### src/rtl/seg7_msg_decoder_pkg.sv
// Shared constants for the rotating-word display checker: segment patterns,
// character codes, rotation sentinel, FSM encoding and the word rotator.
package seg7_msg_decoder_pkg;

  // Active-low patterns written in segment order a..g (leftmost literal bit = seg a)
  localparam logic [6:0] SEG_H     = 7'b1001000;
  localparam logic [6:0] SEG_E     = 7'b0110000;
  localparam logic [6:0] SEG_L     = 7'b1110001;
  localparam logic [6:0] SEG_O     = 7'b0000001;
  localparam logic [6:0] SEG_BLANK = 7'b1111111;

  localparam logic [2:0] CH_H     = 3'd0;
  localparam logic [2:0] CH_E     = 3'd1;
  localparam logic [2:0] CH_L     = 3'd2;
  localparam logic [2:0] CH_O     = 3'd3;
  localparam logic [2:0] CH_BLANK = 3'd4;

  localparam logic [2:0] ROT_NONE = 3'd7;
  localparam logic [2:0] ROT_LAST = 3'd4;

  typedef enum logic [1:0] {
    IDLE   = 2'd0,
    SETTLE = 2'd1,
    SEARCH = 2'd2,
    REPORT = 2'd3
  } state_t;

  // Left-rotate a five-character word by k characters (3*k bits)
  function automatic logic [14:0] rotl_word(input logic [14:0] w, input logic [2:0] k);
    logic [14:0] r;
    case (k)
      3'd1:    r = {w[11:0], w[14:12]};
      3'd2:    r = {w[8:0],  w[14:9]};
      3'd3:    r = {w[5:0],  w[14:6]};
      3'd4:    r = {w[2:0],  w[14:3]};
      default: r = w;
    endcase
    return r;
  endfunction

endpackage

### src/rtl/seg7_msg_decoder_seg7_to_char.sv
// Combinational reverse map of one active-low 7-segment pattern to its character
// code; unknown patterns read as blank and raise the bad flag.
module seg7_to_char
  import seg7_msg_decoder_pkg::*;
(
  input  logic [0:6] seg,
  output logic [2:0] code,
  output logic       bad
);

  always_comb begin
    code = CH_BLANK;
    bad  = 1'b0;
    case (seg)
      SEG_H:     code = CH_H;
      SEG_E:     code = CH_E;
      SEG_L:     code = CH_L;
      SEG_O:     code = CH_O;
      SEG_BLANK: code = CH_BLANK;
      default:   bad  = 1'b1;
    endcase
  end

endmodule

### src/rtl/seg7_msg_decoder.sv
// Receive-side checker: waits for the five display digits to settle, decodes them
// and reports which left-rotation of RefMsg they show over a valid/ready handshake.
module seg7_msg_decoder
  import seg7_msg_decoder_pkg::*;
#(
  parameter int STABLE_CYCLES = 16,
  parameter int CW            = 5
) (
  input  logic        Clock,
  input  logic        Resetn,
  input  logic [0:6]  HEX4,
  input  logic [0:6]  HEX3,
  input  logic [0:6]  HEX2,
  input  logic [0:6]  HEX1,
  input  logic [0:6]  HEX0,
  input  logic [14:0] RefMsg,
  input  logic        Ready,
  output logic        Valid,
  output logic [14:0] Codes,
  output logic [2:0]  Rot,
  output logic        Match,
  output logic        BadSeg
);

  localparam logic [CW-1:0] CNT_LAST = CW'(STABLE_CYCLES - 1);
  localparam logic [CW-1:0] CNT_MAX  = {CW{1'b1}};

  logic [34:0]   sample_p0;
  logic [34:0]   sample_p1;
  logic          change;
  logic [14:0]   dec_codes;
  logic [4:0]    dec_bad;
  state_t        state;
  logic [CW-1:0] count;
  logic [CW-1:0] count_next;
  logic [2:0]    k;
  logic          pend;

  // Stage p0: raw display capture; p1: previous capture for change detection
  always_ff @(posedge Clock or negedge Resetn) begin
    if (!Resetn) begin
      sample_p0 <= '1;
      sample_p1 <= '1;
    end else begin
      sample_p0 <= {HEX4, HEX3, HEX2, HEX1, HEX0};
      sample_p1 <= sample_p0;
    end
  end

  assign change     = (sample_p0 != sample_p1);
  assign count_next = (count == CNT_MAX) ? count : count + 1'b1;

  for (genvar d = 0; d < 5; d++) begin : g_dec
    seg7_to_char u_dec (
      .seg  (sample_p0[7*d +: 7]),
      .code (dec_codes[3*d +: 3]),
      .bad  (dec_bad[d])
    );
  end

  always_ff @(posedge Clock or negedge Resetn) begin
    if (!Resetn) begin
      state  <= IDLE;
      Valid  <= 1'b0;
      Codes  <= '0;
      Rot    <= ROT_NONE;
      Match  <= 1'b0;
      BadSeg <= 1'b0;
      count  <= '0;
      k      <= '0;
      pend   <= 1'b0;
    end else begin
      case (state)
        IDLE: begin
          if (change) begin
            state <= SETTLE;
            count <= '0;
          end
        end

        SETTLE: begin
          if (change) begin
            count <= '0;
          end else begin
            count <= count_next;
            if (count_next >= CNT_LAST) begin
              state  <= SEARCH;
              k      <= '0;
              Codes  <= dec_codes;
              BadSeg <= |dec_bad;
              Rot    <= ROT_NONE;
              Match  <= 1'b0;
              pend   <= 1'b0;
            end
          end
        end

        SEARCH: begin
          if (change) pend <= 1'b1;
          if (rotl_word(RefMsg, k) == Codes) begin
            Rot   <= k;
            Match <= 1'b1;
            Valid <= 1'b1;
            state <= REPORT;
          end else if (k == ROT_LAST) begin
            Rot   <= ROT_NONE;
            Match <= 1'b0;
            Valid <= 1'b1;
            state <= REPORT;
          end else begin
            k <= k + 3'd1;
          end
        end

        REPORT: begin
          if (Ready) begin
            // A change seen while busy (or on this very cycle) restarts settling
            Valid <= 1'b0;
            count <= '0;
            pend  <= 1'b0;
            state <= (pend || change) ? SETTLE : IDLE;
          end else if (change) begin
            pend <= 1'b1;
          end
        end

        default: state <= IDLE;
      endcase
    end
  end

endmodule
### config.mk
export PLATFORM = asap7
export DESIGN_NAME = seg7_msg_decoder
export DESIGN_NICKNAME = d
export VERILOG_FILES = /design/src/rtl/seg7_msg_decoder_pkg.sv /design/src/rtl/seg7_msg_decoder_seg7_to_char.sv /design/src/rtl/seg7_msg_decoder.sv
export SDC_FILE = /design/constraint.sdc
export NUM_CORES = 1
export LEC_CHECK = 0
export ABC_AREA = 1
export BUFFER_PORTS_ARGS = -buffer_cell BUFx2_ASAP7_75t_R
export CAP_MARGIN = 25
export CORE_MARGIN = 1.5
export CORE_UTILIZATION = 55
export CORNER = TC
export DETAILED_ROUTE_END_ITERATION = 6
export GPL_TIMING_DRIVEN = 1
export PLACE_DENSITY = 0.87
export SLEW_MARGIN = 20
export SYNTH_ARGS = -nofsm -noshare
export SYNTH_HDL_FRONTEND = slang
export SYNTH_SLANG_ARGS = --single-unit
### constraint.sdc
# times in ps, capacitances in fF
create_clock -name Clock -period 395 [get_ports Clock]
set_clock_uncertainty 10 [all_clocks]
set_input_delay 19.75 -clock Clock [delete_from_list [all_inputs] [get_ports Clock]]
set_output_delay 19.75 -clock Clock [all_outputs]
set_load 1 [all_outputs]
## Yosys cells after proc, flatten, opt, wreduce, memory -nomap -nowiden

Cells that the tools add are included.

| cells by class | value |
|---|---|
| add/subtract/negate cells | 2 |
| multiplexer cells | 47 |
| $lt $le $gt $ge | 1 |
| bitwise logic cells | 1 |
| equal/unequal tests | 42 |
| shifts and indexed selects | 0 |
| div/mod/pow operators | 0 |
| multipliers | 0 |
| reduce and logical (&&, ||, !) cells | 19 |

Operator list:

| cell | count |
|---|---|
| $eq 7x7->1 const B | 15 |
| $pmux 15 s4 | 1 |
| $pmux 3 s4 | 5 |
| $eq 7x1->1 const B | 5 |
| $eq 7x6->1 const B | 5 |
| $ne 35x35->1 | 1 |
| $reduce_or 5->1 | 6 |
| $mux 3 | 8 |
| $mux 5 | 4 |
| $eq 15x15->1 | 1 |
| $mux 1 | 15 |
| $mux 15 | 1 |
| $pmux 5 s3 | 1 |
| $mux 2 | 6 |
| $ne 2x2->1 const B | 6 |
| $pmux 3 s2 | 2 |
| $reduce_and 3->1 | 4 |
| $reduce_and 5->1 | 2 |
| $pmux 2 s4 | 1 |
| $eq 3x2->1 const B | 2 |
| $reduce_bool 3->1 | 2 |
| $add 5x1->5 const B | 1 |
| $eq 5x5->1 const B | 1 |
| $ge 5x4->1 const B | 1 |
| 13 further kinds | 16 |

| storage, ports and cells | value |
|---|---|
| latch bits | 0 |
| memories | 0 |
| input port bits | 53 |
| logic and storage cells | 123 |
| bits in writable memories | 0 |
| register bits after elaboration | 102 |
| ROM bits | 0 |
| output and inout bits | 21 |

## Longest topological paths before layout

Gate-level depths: netlist of run 1.

| depth | value |
|---|---|
| depth after elaboration | 6 |
| depth in mapped cells | 16 |

## Modules after synthesis

A second synthesis of run 1 with hierarchy kept.

| unflattened totals | value |
|---|---|
| cells, all modules | 691 |
| area total of the unflattened synthesis | 99.654 um^2 |

Modules (own cells, without submodules):

| module | area an instance (um^2) | instances | seq. area each (um^2) | cells each |
|---|---|---|---|---|
| seg7_msg_decoder | 87.188 | 1 | 38.666 | 556 |
| seg7_to_char | 2.493 | 5 | 0.000 | 27 |

## Worst setup path before layout of run 1

Ideal clock, no wire load.

| timing path | value |
|---|---|
| path type | reg2reg |
| from | register k[2] |
| to | register k[1] |
| stages on the path, launching flop included | 16 |
| library setup time | 22.9 ps |
| required time | 362.1 ps |
| setup slack | -1.1 ps |
| path buffers | 2 |
| arrival time | 363.3 ps |
| cell sequence | DFFASRHQNx1 -> BUFx6f -> NAND2x2 -> NOR2x2 -> BUFx12f -> NAND2x2 -> NAND2x2 -> NOR2x2 -> NAND2x1 -> XOR2x2 -> NOR3x1 -> NAND2x1 -> OAI21x1 -> AOI21x1 -> NAND2x1 -> NAND2x1 |

| between the ends | value |
|---|---|
| longest elaborated chain between the ends | 6 |
| elaborated cells between the ends (all ways) | 10 |
| classes of those cells | eq/ne (7); mux (2); reduce/logical (1) |

RTL lines:

| element | RTL line | text |
|---|---|---|
| from (decl) | seg7_msg_decoder.sv:36 | `logic [2:0] k;` |
| from (signal assigned) | seg7_msg_decoder.sv:111 | `k <= k + 3'd1;` |
| $eq 3x3->1, or another cell as far along | seg7_msg_decoder_pkg.sv:31, seg7_msg_decoder.sv:105 |  |
| $pmux 15 s4 | seg7_msg_decoder_pkg.sv:31 | `case (k)` |
| $mux 15 | seg7_msg_decoder.sv:73 | `case (state)` |
| $eq 15x15->1 | seg7_msg_decoder.sv:100 | `if (rotl_word(RefMsg, k) == Codes) begin` |
| $ne 2x2->1 (no line) | -- |  |
| $reduce_and 5->1 (no line) (*) | -- |  |

Mark *: on every way between the ends. The rest lies on a longest branch, timed or not. The select of a mux whose other input is x is not followed.
A chain may end at the register's enable or synchronous reset.

## Worst setup path after layout of run 1

| timing path | value |
|---|---|
| from | register k[0] |
| to | register k[2] |

| between the ends | value |
|---|---|
| longest elaborated chain between the ends | 6 |
| elaborated cells between the ends (all ways) | 14 |
| classes of those cells | add/sub (1); eq/ne (7); mux (5); reduce/logical (1) |

RTL lines:

| element | RTL line |
|---|---|
| $eq 3x3->1, or another cell as far along | seg7_msg_decoder_pkg.sv:31, seg7_msg_decoder.sv:105 |
| $pmux 15 s4 | seg7_msg_decoder_pkg.sv:31 |
| $mux 15 | seg7_msg_decoder.sv:73 |
| $eq 15x15->1 | seg7_msg_decoder.sv:100 |
| $ne 2x2->1 (no line) | -- |
| $reduce_and 5->1 (no line) | -- |

Several ways; a longest one is shown, not always the timed one. The select of a mux whose other input is x is not followed.

==> impl_metrics.py, run 1 <==
metrics = {
    "status": {
        "status": "complete, no violations",
    },
    "floorplan": {
        "die-area_um2": 279.9,
        "core-area_um2": 185.2,
        "ios": 74,
        "die_h_um": 16.73,
        "die_x_um": 16.73,
        "num_rows": 50,
        "start_util_pct": 56.00,
    },
    "cells_and_area": {
        "instances_no_fill": 1251,
        "finalInstanceArea_um2": 135.4,
        "drive_gt1_share_pct": 37.27,
        "fill_cells": 813,
        "finalNetCount": 1200,
        "syn2layout_area_growth_pct": 30.57,
        "antenna_cells": 0,
    },
    "logic_synthesis": {
        "syn_area_per_cell_um2": 0.1366,
        "seq_area_frac_synth_pct": 37.29,
        "ys_types": 35,
        "synth-seq-cells": 102,
        "synth_top_cell_area_share_pct": 37.29,
        "syn_area_um2": 103.7,
        "yosysTopAreaCell": "DFFASRHQNx1",
        "synth_area_leaders": "DFFASRHQNx1 (37%), NOR2x1 (9.2%), NAND3x1 (8.0%), NAND2x1 (7.2%), INVx1 (4.9%)",
        "syn_inst": 759,
        "ys_warn_count": 1,
    },
    "sta": {
        "setup_viol": 0,
        "fmax_ghz": 2.534,
        "tightest_slew_ps": 163.1,
        "rsz0062_at_grt": "yes",
        "drv_slew": 0,
        "hold_viol_final": 0,
        "finalCritPeriodShare_pct": 99.91,
        "finalSetupTns_ps": 0,
        "fin_crit_ps": 394.6,
        "whs_ps": 2.385,
        "max_slew_margin_pct": 49.04,
    },
    "global_route": {
        "grt.overflow.total": 0,
        "grt_max_degree": 47,
        "grt_util_all_layers_pct": 10.64,
        "grt_pass1_wl_mm": 3.869,
        "grt_pass1_vias": 7628,
    },
    "power_and_ir_drop": {
        "power_leakage_nw": 108.2,
        "netSwitchingFraction_pct": 35.91,
        "finalPower_mw": 0.5626,
        "pwr-share-clk_pct": 28.4,
        "combPwrFrac_pct": 28.4,
        "power_density_nw_per_um2": 4156,
        "p_sw_mw": 0.2020,
        "p_seq_share_pct": 43.2,
        "ir_worst_vdd_uv": 2682,
        "power.internal_mw": 0.3605,
    },
    "placed_design": {
        "place.gp.congestion": 0.5945,
        "placed_area_um2": 120.3,
        "dpl.hpwl_mm": 1.683,
        "numPortBuffers": 73,
        "dp_cells": 1074,
    },
    "clocking": {
        "insertion_delay_ps": 70,
        "cts.sinks": 102,
        "ctsHtreeMaxLevel": 3,
        "path_clk_slew_ps": 36,
        "numCtsBuffers": 9,
        "cts-root-buf": "BUFx4",
        "cts_max_path_buffers": 2,
        "cts_tree": "built",
    },
    "critical_path": {
        "cp-end-kind": "flop",
        "cp_max_fo": 6,
        "critPathRequiredTime_ps": 437,
        "critical_path.startpoint": "k[0]",
        "setup.worst_path.start_class": "flop",
        "worstRegToRegCells": 14,
        "crit_arrival_ps": 436,
        "regToRegStartpoint": "k[0]",
        "crit_type": "flop to flop",
    },
    "min_path": {
        "hold_class": "input pin to flop",
        "worst_hold_startpoint": "HEX3[4]",
        "hold_depth": 5,
    },
    "route": {
        "vias_per_cell": 6.465,
        "drc": 0,
        "antenna_violating_nets_post_route": 0,
        "wl_per_cell_um": 1.990,
        "wl_mm": 2.489,
        "num_vias": 8088,
        "dr.first_iter.drc_count": 214,
        "drt_first_pass_iters": 4,
    },
    "job": {
        "maxCapViolCount": 0,
    },
}
## worst max-delay path, cell delays in order (launching register included)
cell and delay (ps):
DFFASRHQNx1 73, BUFx6f 29, NAND3x2 26, BUFx4f 29, AND3x1 35, INVx1 20, NAND3x1 23, NAND2x1 14
NAND2x1 16, NOR2x1 13, NAND2x1 20, OAI21x1 15, AOI21x1 24, NAND2x1 15, NAND2x1 14
## what timing repair did
| action | 4_1_cts | 5_1_grt |
|---|---|---|
| pin swaps | 1 | 12 |
| setup buffers | 4 | 6 |
| endpoints found under the hold margin | 72 | 0 |
| hold buffers | 147 | 0 |
| setup endpoints to repair | 12 | 13 |
| gates cloned | 1 | 4 |
| gates resized for setup | 5 | 17 |
## stage by stage
stage,setup slack (ps),utilization (%)
finish,0.3698,73.12
global route,-15.72,73.12
CTS,-0.6581,72.16
detailed placement,-16.10,64.97
global placement,-5.105,64.97
floorplan,0.2426,-
## layer usage
metal  vias up  global-route usage, %  routed length, um
M3         563                  25.01               1395
M5           0                  2.175                 68
M7           -                      0                  0
M1        3067                      -                  -
M6           0                      0                  0
M4          64                  2.437                244
M2        4394                  21.44                780
## synth_stat cells
cell	n
INVx1	117
NOR2x1	109
DFFASRHQNx1	102
NAND2x1	85
NAND3x1	52
OAI21x1	39
AND3x1	35
XOR2x2	31
AO21x1	20
NAND2x2	20
XNOR2x2	16
AND2x2	15
AOI21x1	14
NOR3x1	13
OR3x1	13
AND4x1	11
BUFx2	9
NOR2x2	9
INVx2	8
OR5x1	7
BUFx6f	6
BUFx3	5
OR4x1	4
AND5x1	3
AO22x1	3
OA21x2	3
OR2x2	2
AOI211x1	1
AOI22x1	1
BUFx12f	1
BUFx4f	1
NAND3x2	1
OA211x2	1
OAI22x1	1
TIEHIx1	1
## state kept, by name, summed over array words and instances, names as in the netlist, 2 cells and up
| register | count |
|---|---|
| Codes | 15 |
| Rot | 3 |
| count | 5 |
| k | 3 |
| sample_p0 | 35 |
| sample_p1 | 35 |
| state | 2 |
## final cells by class
type	instances	area (um2)	area share, %
Clock buffer	9	0.9185	0.6784
Clock inverter	6	0.9623	0.7107
Inverter	125	5.628	4.157
Multi-Input combinational cell	510	57.84	42.72
Sequential cell	102	38.67	28.56
Tap cell	100	2.916	2.154
Tie cell	102	4.461	3.295
Timing Repair Buffer	297	24.00	17.73
## path summary, 6_finish.rpt
| kind | end | slack, ps |
|---|---|---|
| setup / recovery | k[2] | 0.4 |
| hold / removal | sample_p0[23] | 2 |
| setup reg to reg | k[2] | 0.4 |
| hold reg to reg | pend | 44 |
| max in group asynchronous | sample_p0[24] | 253 |
| min in group asynchronous | count[4] | 10 |
## layout by cell type (no fill, tap or decap), drive strengths merged, types with 3 or more instances in the layout
| cell type | Yosys | final |
|---|---|---|
| BUF | 22 | 306 |
| OR3 | 13 | 13 |
| AO21 | 20 | 20 |
| NOR3 | 13 | 13 |
| AO22 | 3 | 3 |
| AND3 | 35 | 35 |
| OAI21 | 39 | 39 |
| OR5 | 7 | 7 |
| NOR2 | 118 | 118 |
| TIEHI | 1 | 102 |
| XOR2 | 31 | 31 |
| XNOR2 | 16 | 16 |
| OA21 | 3 | 3 |
| NAND2 | 105 | 106 |
| AND4 | 11 | 11 |
| DFFASRHQN | 102 | 102 |
| AND5 | 3 | 3 |
| INV | 125 | 129 |
| AOI21 | 14 | 14 |
| OR4 | 4 | 4 |
| NAND3 | 53 | 53 |
| AND2 | 15 | 15 |
## power by group through the flow
stage                     combinational, mW  clock (mW)  sequential (mW)
after floorplan                      0.0890           0            0.249
after global placement                0.126           0            0.250
after detailed placement              0.128           0            0.250
after CTS                             0.154       0.155            0.243
after global routing                  0.166       0.167            0.244
final                                 0.160       0.160            0.243
## kinds of logic after synthesis
group	count (synthesis)	synth area share, %
AOI/OAI and AO/OA	83	8.886
xor gates and xnor gates	47	7.269
buffers and inverters	147	7.649
DFF	102	37.29
other	1	0.04218
and+or+nand+nor	379	38.86
Power figures use the tool's default switching activity.
==> run 2: changes to the inputs <==
REMOVE_ABC_BUFFERS = 1   (was not set)
==> run 2 against run 1 <==
Against the previous run: the run now ends with negative setup slack unresolved; fmax is 2.0% lower; via count is 2.2% lower; clock-buffer cell count is 2 higher; critical path type unchanged; highest routed layer unchanged.
==> impl_metrics.py, run 2 (synthesis results as in run 1) <==
metrics = {
    "clocking": {
        "cts.sinks": 102,
        "cts_max_path_buffers": 2,
        "path_clk_slew_ps": 33,
        "cts-root-buf": "BUFx4",
        "insertion_delay_ps": 68,
        "cts_tree": "built",
        "ctsHtreeMaxLevel": 3,
        "numCtsBuffers": 9,
    },
    "sta": {
        "finalCritPeriodShare_pct": 101.9,
        "fmax_ghz": 2.484,
        "drv_slew": 0,
        "tightest_slew_ps": 140.9,
        "hold_viol_final": 0,
        "fin_crit_ps": 402.7,
        "rsz0062_at_grt": "yes",
        "whs_ps": 4.834,
        "setup_viol": 6,
        "fin_ws_ps": -7.655,
        "max_slew_margin_pct": 55.98,
    },
    "floorplan": {
        "start_util_pct": 56.00,
        "die_x_um": 16.73,
        "die-area_um2": 279.9,
        "num_rows": 50,
        "die_h_um": 16.73,
        "ios": 74,
        "core-area_um2": 185.2,
    },
    "route": {
        "dr.first_iter.drc_count": 202,
        "routed-wl-m4_um": 217,
        "wl_mm": 2.372,
        "drc": 0,
        "m3WireLength_mm": 1.341,
        "drt_first_pass_iters": 4,
        "wl_per_cell_um": 1.904,
        "vias_per_cell": 6.352,
        "drt-m2-wl_um": 754,
        "antenna_violating_nets_post_route": 0,
        "num_vias": 7914,
        "top_layer": "M5",
    },
    "cells_and_area": {
        "reg_top3": "sample_p0 (35), sample_p1 (35), Codes (15)",
        "syn2layout_area_growth_pct": 29.95,
        "drive_gt1_share_pct": 36.39,
        "layout_commonest_cell": "BUFx2",
        "finalNetCount": 1194,
        "antenna_cells": 0,
        "layout_common_cells": "BUFx2 (219), INVx1 (116), NOR2x1 (108), DFFASRHQNx1 (102), TIEHIx1 (102)",
    },
    "power_and_ir_drop": {
        "combPwrFrac_pct": 27.3,
        "power_density_nw_per_um2": 4290,
        "p_sw_mw": 0.1998,
        "p_seq_share_pct": 42.1,
        "pwr-share-clk_pct": 30.5,
        "power.internal_mw": 0.3782,
        "netSwitchingFraction_pct": 34.56,
        "ir_worst_vdd_uv": 2266,
        "power_leakage_nw": 107.9,
        "finalPower_mw": 0.5781,
    },
    "min_path": {
        "hold_class": "input pin to flop",
    },
    "critical_path": {
        "crit_arrival_ps": 443,
        "slowest_stage": "DFFASRHQNx1",
        "critical_path.most_common_cell": "NAND2x1",
        "crit_type": "flop to flop",
        "critPathRequiredTime_ps": 436,
        "path_cells": "BUFx3 -> NAND2x2 -> NOR2x2 -> BUFx6f -> BUFx6f -> NAND2x2 -> NAND2x2 -> NOR2x2 -> NAND2x1 -> XOR2x2 -> NOR3x1 -> NAND2x1 -> OAI21x1 -> AOI21x1 -> NAND2x1 -> NAND2x1",
        "r2r_slack_ps": -8,
        "critPathMaxStageDelay_ps": 73,
        "setup.worst_path.start_class": "flop",
        "cp-end-kind": "flop",
        "cp_max_fo": 7,
    },
    "status": {
        "status": "finished, violations left",
        "violations": "negative setup slack",
    },
    "global_route": {
        "grt.overflow.total": 0,
        "grt_util_all_layers_pct": 10.33,
        "grt_pass1_vias": 7536,
        "grt_max_degree": 38,
        "grt_pass1_wl_mm": 3.753,
    },
    "placed_design": {
        "dpl.hpwl_mm": 1.634,
        "place.gp.congestion": 0.5764,
        "numPortBuffers": 73,
    },
    "job": {
        "maxCapViolCount": 0,
    },
}
-- run 2: final cells by class --
cell class / count / area [um2]
well taps: 100 / 2.916
fillers: 821 / 50.42
flip-flops and latches: 102 / 38.67
tie cells: 102 / 4.461
inverters: 125 / 5.599
repair buffers: 292 / 23.68
multi-input cells: 509 / 57.24
clock buffers: 11 / 1.298
clock inverters: 5 / 0.8894
-- run 2: final timing paths --
path / endpoint / from / depth (start not counted)
min reg2reg: pend / pend / 1
max reg2reg: k[2] / k[2] / 16
min in group asynchronous: sample_p0[15] / Resetn / 4
min: sample_p0[27] / HEX3[0] / 5
max in group asynchronous: sample_p0[18] / Resetn / 5
max: k[2] / k[2] / 16
-- run 2: timing repair --
item	in CTS	in global routing
setup buffers	5	5
resized for setup	5	10
hold buffers	146	1
hold endpoints to repair	83	1
pin swaps	0	11
endpoints found under the setup margin	7	10
cloned	0	1
-- run 2: routing by layer --
layer	vias to the layer above	GRT usage (%)
M1	3056	-
M2	4309	20.94
M3	494	24.16
M4	55	2.216
M5	0	2.247
M6	0	0
M7	-	0
-- run 2: through the flow --
stage               cell area [um2]  worst slack [ps]  util, %  TNS [ps]  cells
CTS                           133.7            0.6953    72.20         0   1239
finish                        134.7            -7.655    72.77    -29.46   1246
detailed placement            120.1            -7.055    64.87    -40.73   1072
floorplan                     105.8            -277.9        -     -2791    838
global placement              120.1           -0.9003    64.87    -1.386   1072
global route                  134.7            -19.83    72.77    -127.0   1246
-- run 2: worst max-delay path, delay by kind of cell (launching register included) --
kind                   cells  cell delay [ps]
XOR/XNOR                   1               38
AND/OR/NAND/NOR           10              145
flip-flops                 1               73
AO/OA/AOI/OAI              2               40
buffers and inverters      3               76
-- run 2: power groups by stage --
stage | combinational [mW] | sequential (mW) | clock [mW]
after floorplan | 0.0835 | 0.250 | 0
after global placement | 0.126 | 0.250 | 0
after detailed placement | 0.127 | 0.250 | 0
after CTS | 0.152 | 0.243 | 0.172
after global routing | 0.165 | 0.244 | 0.183
final | 0.158 | 0.244 | 0.177
==> run 3: changes to the inputs <==
CAP_MARGIN = 30   (was 25)
GPL_ROUTABILITY_DRIVEN = 0   (was not set)
RECOVER_POWER = 25   (was not set)
==> run 3 against run 2 <==
Against the previous run: the run still ends with negative setup slack unresolved; routed wire length hardly changed; first-iteration DRC count unchanged; fmax stayed put; total power barely moved; non-clock buffer count did not move; hold slack about the same; sequential share of layout area hardly changed; combinational power is essentially flat; cell area about the same; clock-buffer cell count stayed put; critical endpoint unchanged; largest cell class unchanged; largest power group unchanged; highest routed layer unchanged.
==> impl_metrics.py, run 3 (synthesis results as in run 1) <==
metrics = {
    "global_route": {
        "grt_util_all_layers_pct": 10.33,
        "grt_pass1_vias": 7536,
        "grt_pass1_wl_mm": 3.753,
        "grt_max_degree": 38,
        "grt.overflow.total": 0,
    },
    "clocking": {
        "ctsHtreeMaxLevel": 3,
        "insertion_delay_ps": 68,
        "cts-root-buf": "BUFx4",
        "numCtsBuffers": 9,
        "path_clk_slew_ps": 33,
        "cts.sinks": 102,
        "cts_max_path_buffers": 2,
        "cts_tree": "built",
    },
    "sta": {
        "setup_viol": 6,
        "whs_ps": 4.793,
        "fin_crit_ps": 402.7,
        "tightest_slew_ps": 237.1,
        "finalSetupTns_ps": -29.46,
        "drv_slew": 0,
        "fmax_ghz": 2.484,
        "max_slew_margin_pct": 25.90,
        "rsz0062_at_grt": "yes",
        "fin_ws_ps": -7.655,
        "finalCritPeriodShare_pct": 101.9,
        "hold_viol_final": 0,
    },
    "cells_and_area": {
        "antenna_cells": 0,
        "layout_commonest_cell": "BUFx2",
        "drive_gt1_share_pct": 36.39,
        "syn2layout_area_growth_pct": 29.92,
        "fill_cells": 822,
        "finalNetCount": 1194,
        "final_util_pct": 72.76,
        "layout_common_cells": "BUFx2 (220), INVx1 (116), NOR2x1 (108), DFFASRHQNx1 (102), TIEHIx1 (102)",
        "reg_top3": "sample_p0 (35), sample_p1 (35), Codes (15)",
    },
    "route": {
        "wl_mm": 2.373,
        "drt_first_pass_iters": 4,
        "num_vias": 7936,
        "routed-wl-m4_um": 220,
        "vias_per_cell": 6.369,
        "antenna_violating_nets_post_route": 0,
        "drt-m2-wl_um": 752,
        "drc": 0,
        "dr.first_iter.drc_count": 202,
        "m3WireLength_mm": 1.341,
        "wl_per_cell_um": 1.904,
    },
    "power_and_ir_drop": {
        "ir_worst_vdd_uv": 2267,
        "power_density_nw_per_um2": 4291,
        "power_leakage_nw": 107.8,
        "finalPower_mw": 0.5781,
    },
    "critical_path": {
        "crit_type": "flop to flop",
        "cp_max_fo": 7,
        "crit_arrival_ps": 443,
        "critPathRequiredTime_ps": 436,
        "cp-end-kind": "flop",
        "setup.worst_path.start_class": "flop",
    },
    "floorplan": {
        "die_h_um": 16.73,
        "die-area_um2": 279.9,
        "start_util_pct": 56.00,
        "ios": 74,
        "core-area_um2": 185.2,
        "die_x_um": 16.73,
        "num_rows": 50,
    },
    "placed_design": {
        "dpl.hpwl_mm": 1.634,
        "numPortBuffers": 73,
    },
    "status": {
        "violations": "negative setup slack",
        "status": "finished, violations left",
    },
    "job": {
        "maxCapViolCount": 0,
    },
    "min_path": {
        "hold_class": "input pin to flop",
    },
}
[run 3: changes by cell type in the layout (fill, tap and decap cells not counted)]
cell,before,now
BUFx4,10,9
BUFx2,219,220
[run 3: final cells by class]
type / count / area, um2 / area share [%]
Sequential cell: 102 / 38.67 / 28.70
Tap cell: 100 / 2.916 / 2.165
Clock buffer: 11 / 1.298 / 0.9632
Multi-Input combinational cell: 509 / 57.24 / 42.49
Timing Repair Buffer: 292 / 23.65 / 17.55
Inverter: 125 / 5.599 / 4.156
Clock inverter: 5 / 0.8894 / 0.6602
Tie cell: 102 / 4.461 / 3.312
[run 3: power breakdown]
part	internal [mW]	switching [mW]
clock	0.0678	0.109
sequential	0.232	0.0113
combinational	0.0781	0.0798
total	0.378	0.200
[run 3: routing by layer]
metal  part of all wire, %  track usage (%)
M7                       0                0
M6                       0                0
M5                     2.5            2.247
M4                     9.3            2.216
M3                      57            24.16
M2                      32            20.94
[run 3: per-stage QoR]
| stage | setup WS [ps] | cell area, um2 | std cells |
|---|---|---|---|
| after CTS | 0.6953 | 133.7 | 1239 |
| after global routing | -19.83 | 134.7 | 1246 |
| after floorplan | -277.9 | 105.8 | 838 |
| after global placement | -0.9003 | 120.1 | 1072 |
| final | -7.655 | 134.7 | 1246 |
| after detailed placement | -7.055 | 120.1 | 1072 |
[run 3: critical path, cell delays in order (launching register included)]
cell	delay (ps)
DFFASRHQNx1	73
BUFx3	32
NAND2x2	15
NOR2x2	17
BUFx6f	24
BUFx6f	20
NAND2x2	10
NAND2x2	12
NOR2x2	15
NAND2x1	11
XOR2x2	38
NOR3x1	14
NAND2x1	21
OAI21x1	17
AOI21x1	23
NAND2x1	16
NAND2x1	13
[run 3: final timing paths]
check	start	to	cells past startpoint	slack, ps
worst min-delay path	HEX4[6]	sample_p0[28]	5	5
min in group asynchronous	Resetn	sample_p0[15]	4	44
worst max-delay path	k[2]	k[2]	16	-8
worst min register to register	pend	pend	1	44
max in group asynchronous	Resetn	sample_p0[18]	5	190
worst max register to register	k[2]	k[2]	16	-8
[run 3: what timing repair did]
action / CTS / global route
gates cloned: 0 / 1
pin swaps: 0 / 11
resized for setup: 5 / 10
setup buffers: 5 / 5
hold buffers: 146 / 1
hold endpoints to repair: 83 / 1
setup endpoints to repair: 7 / 10
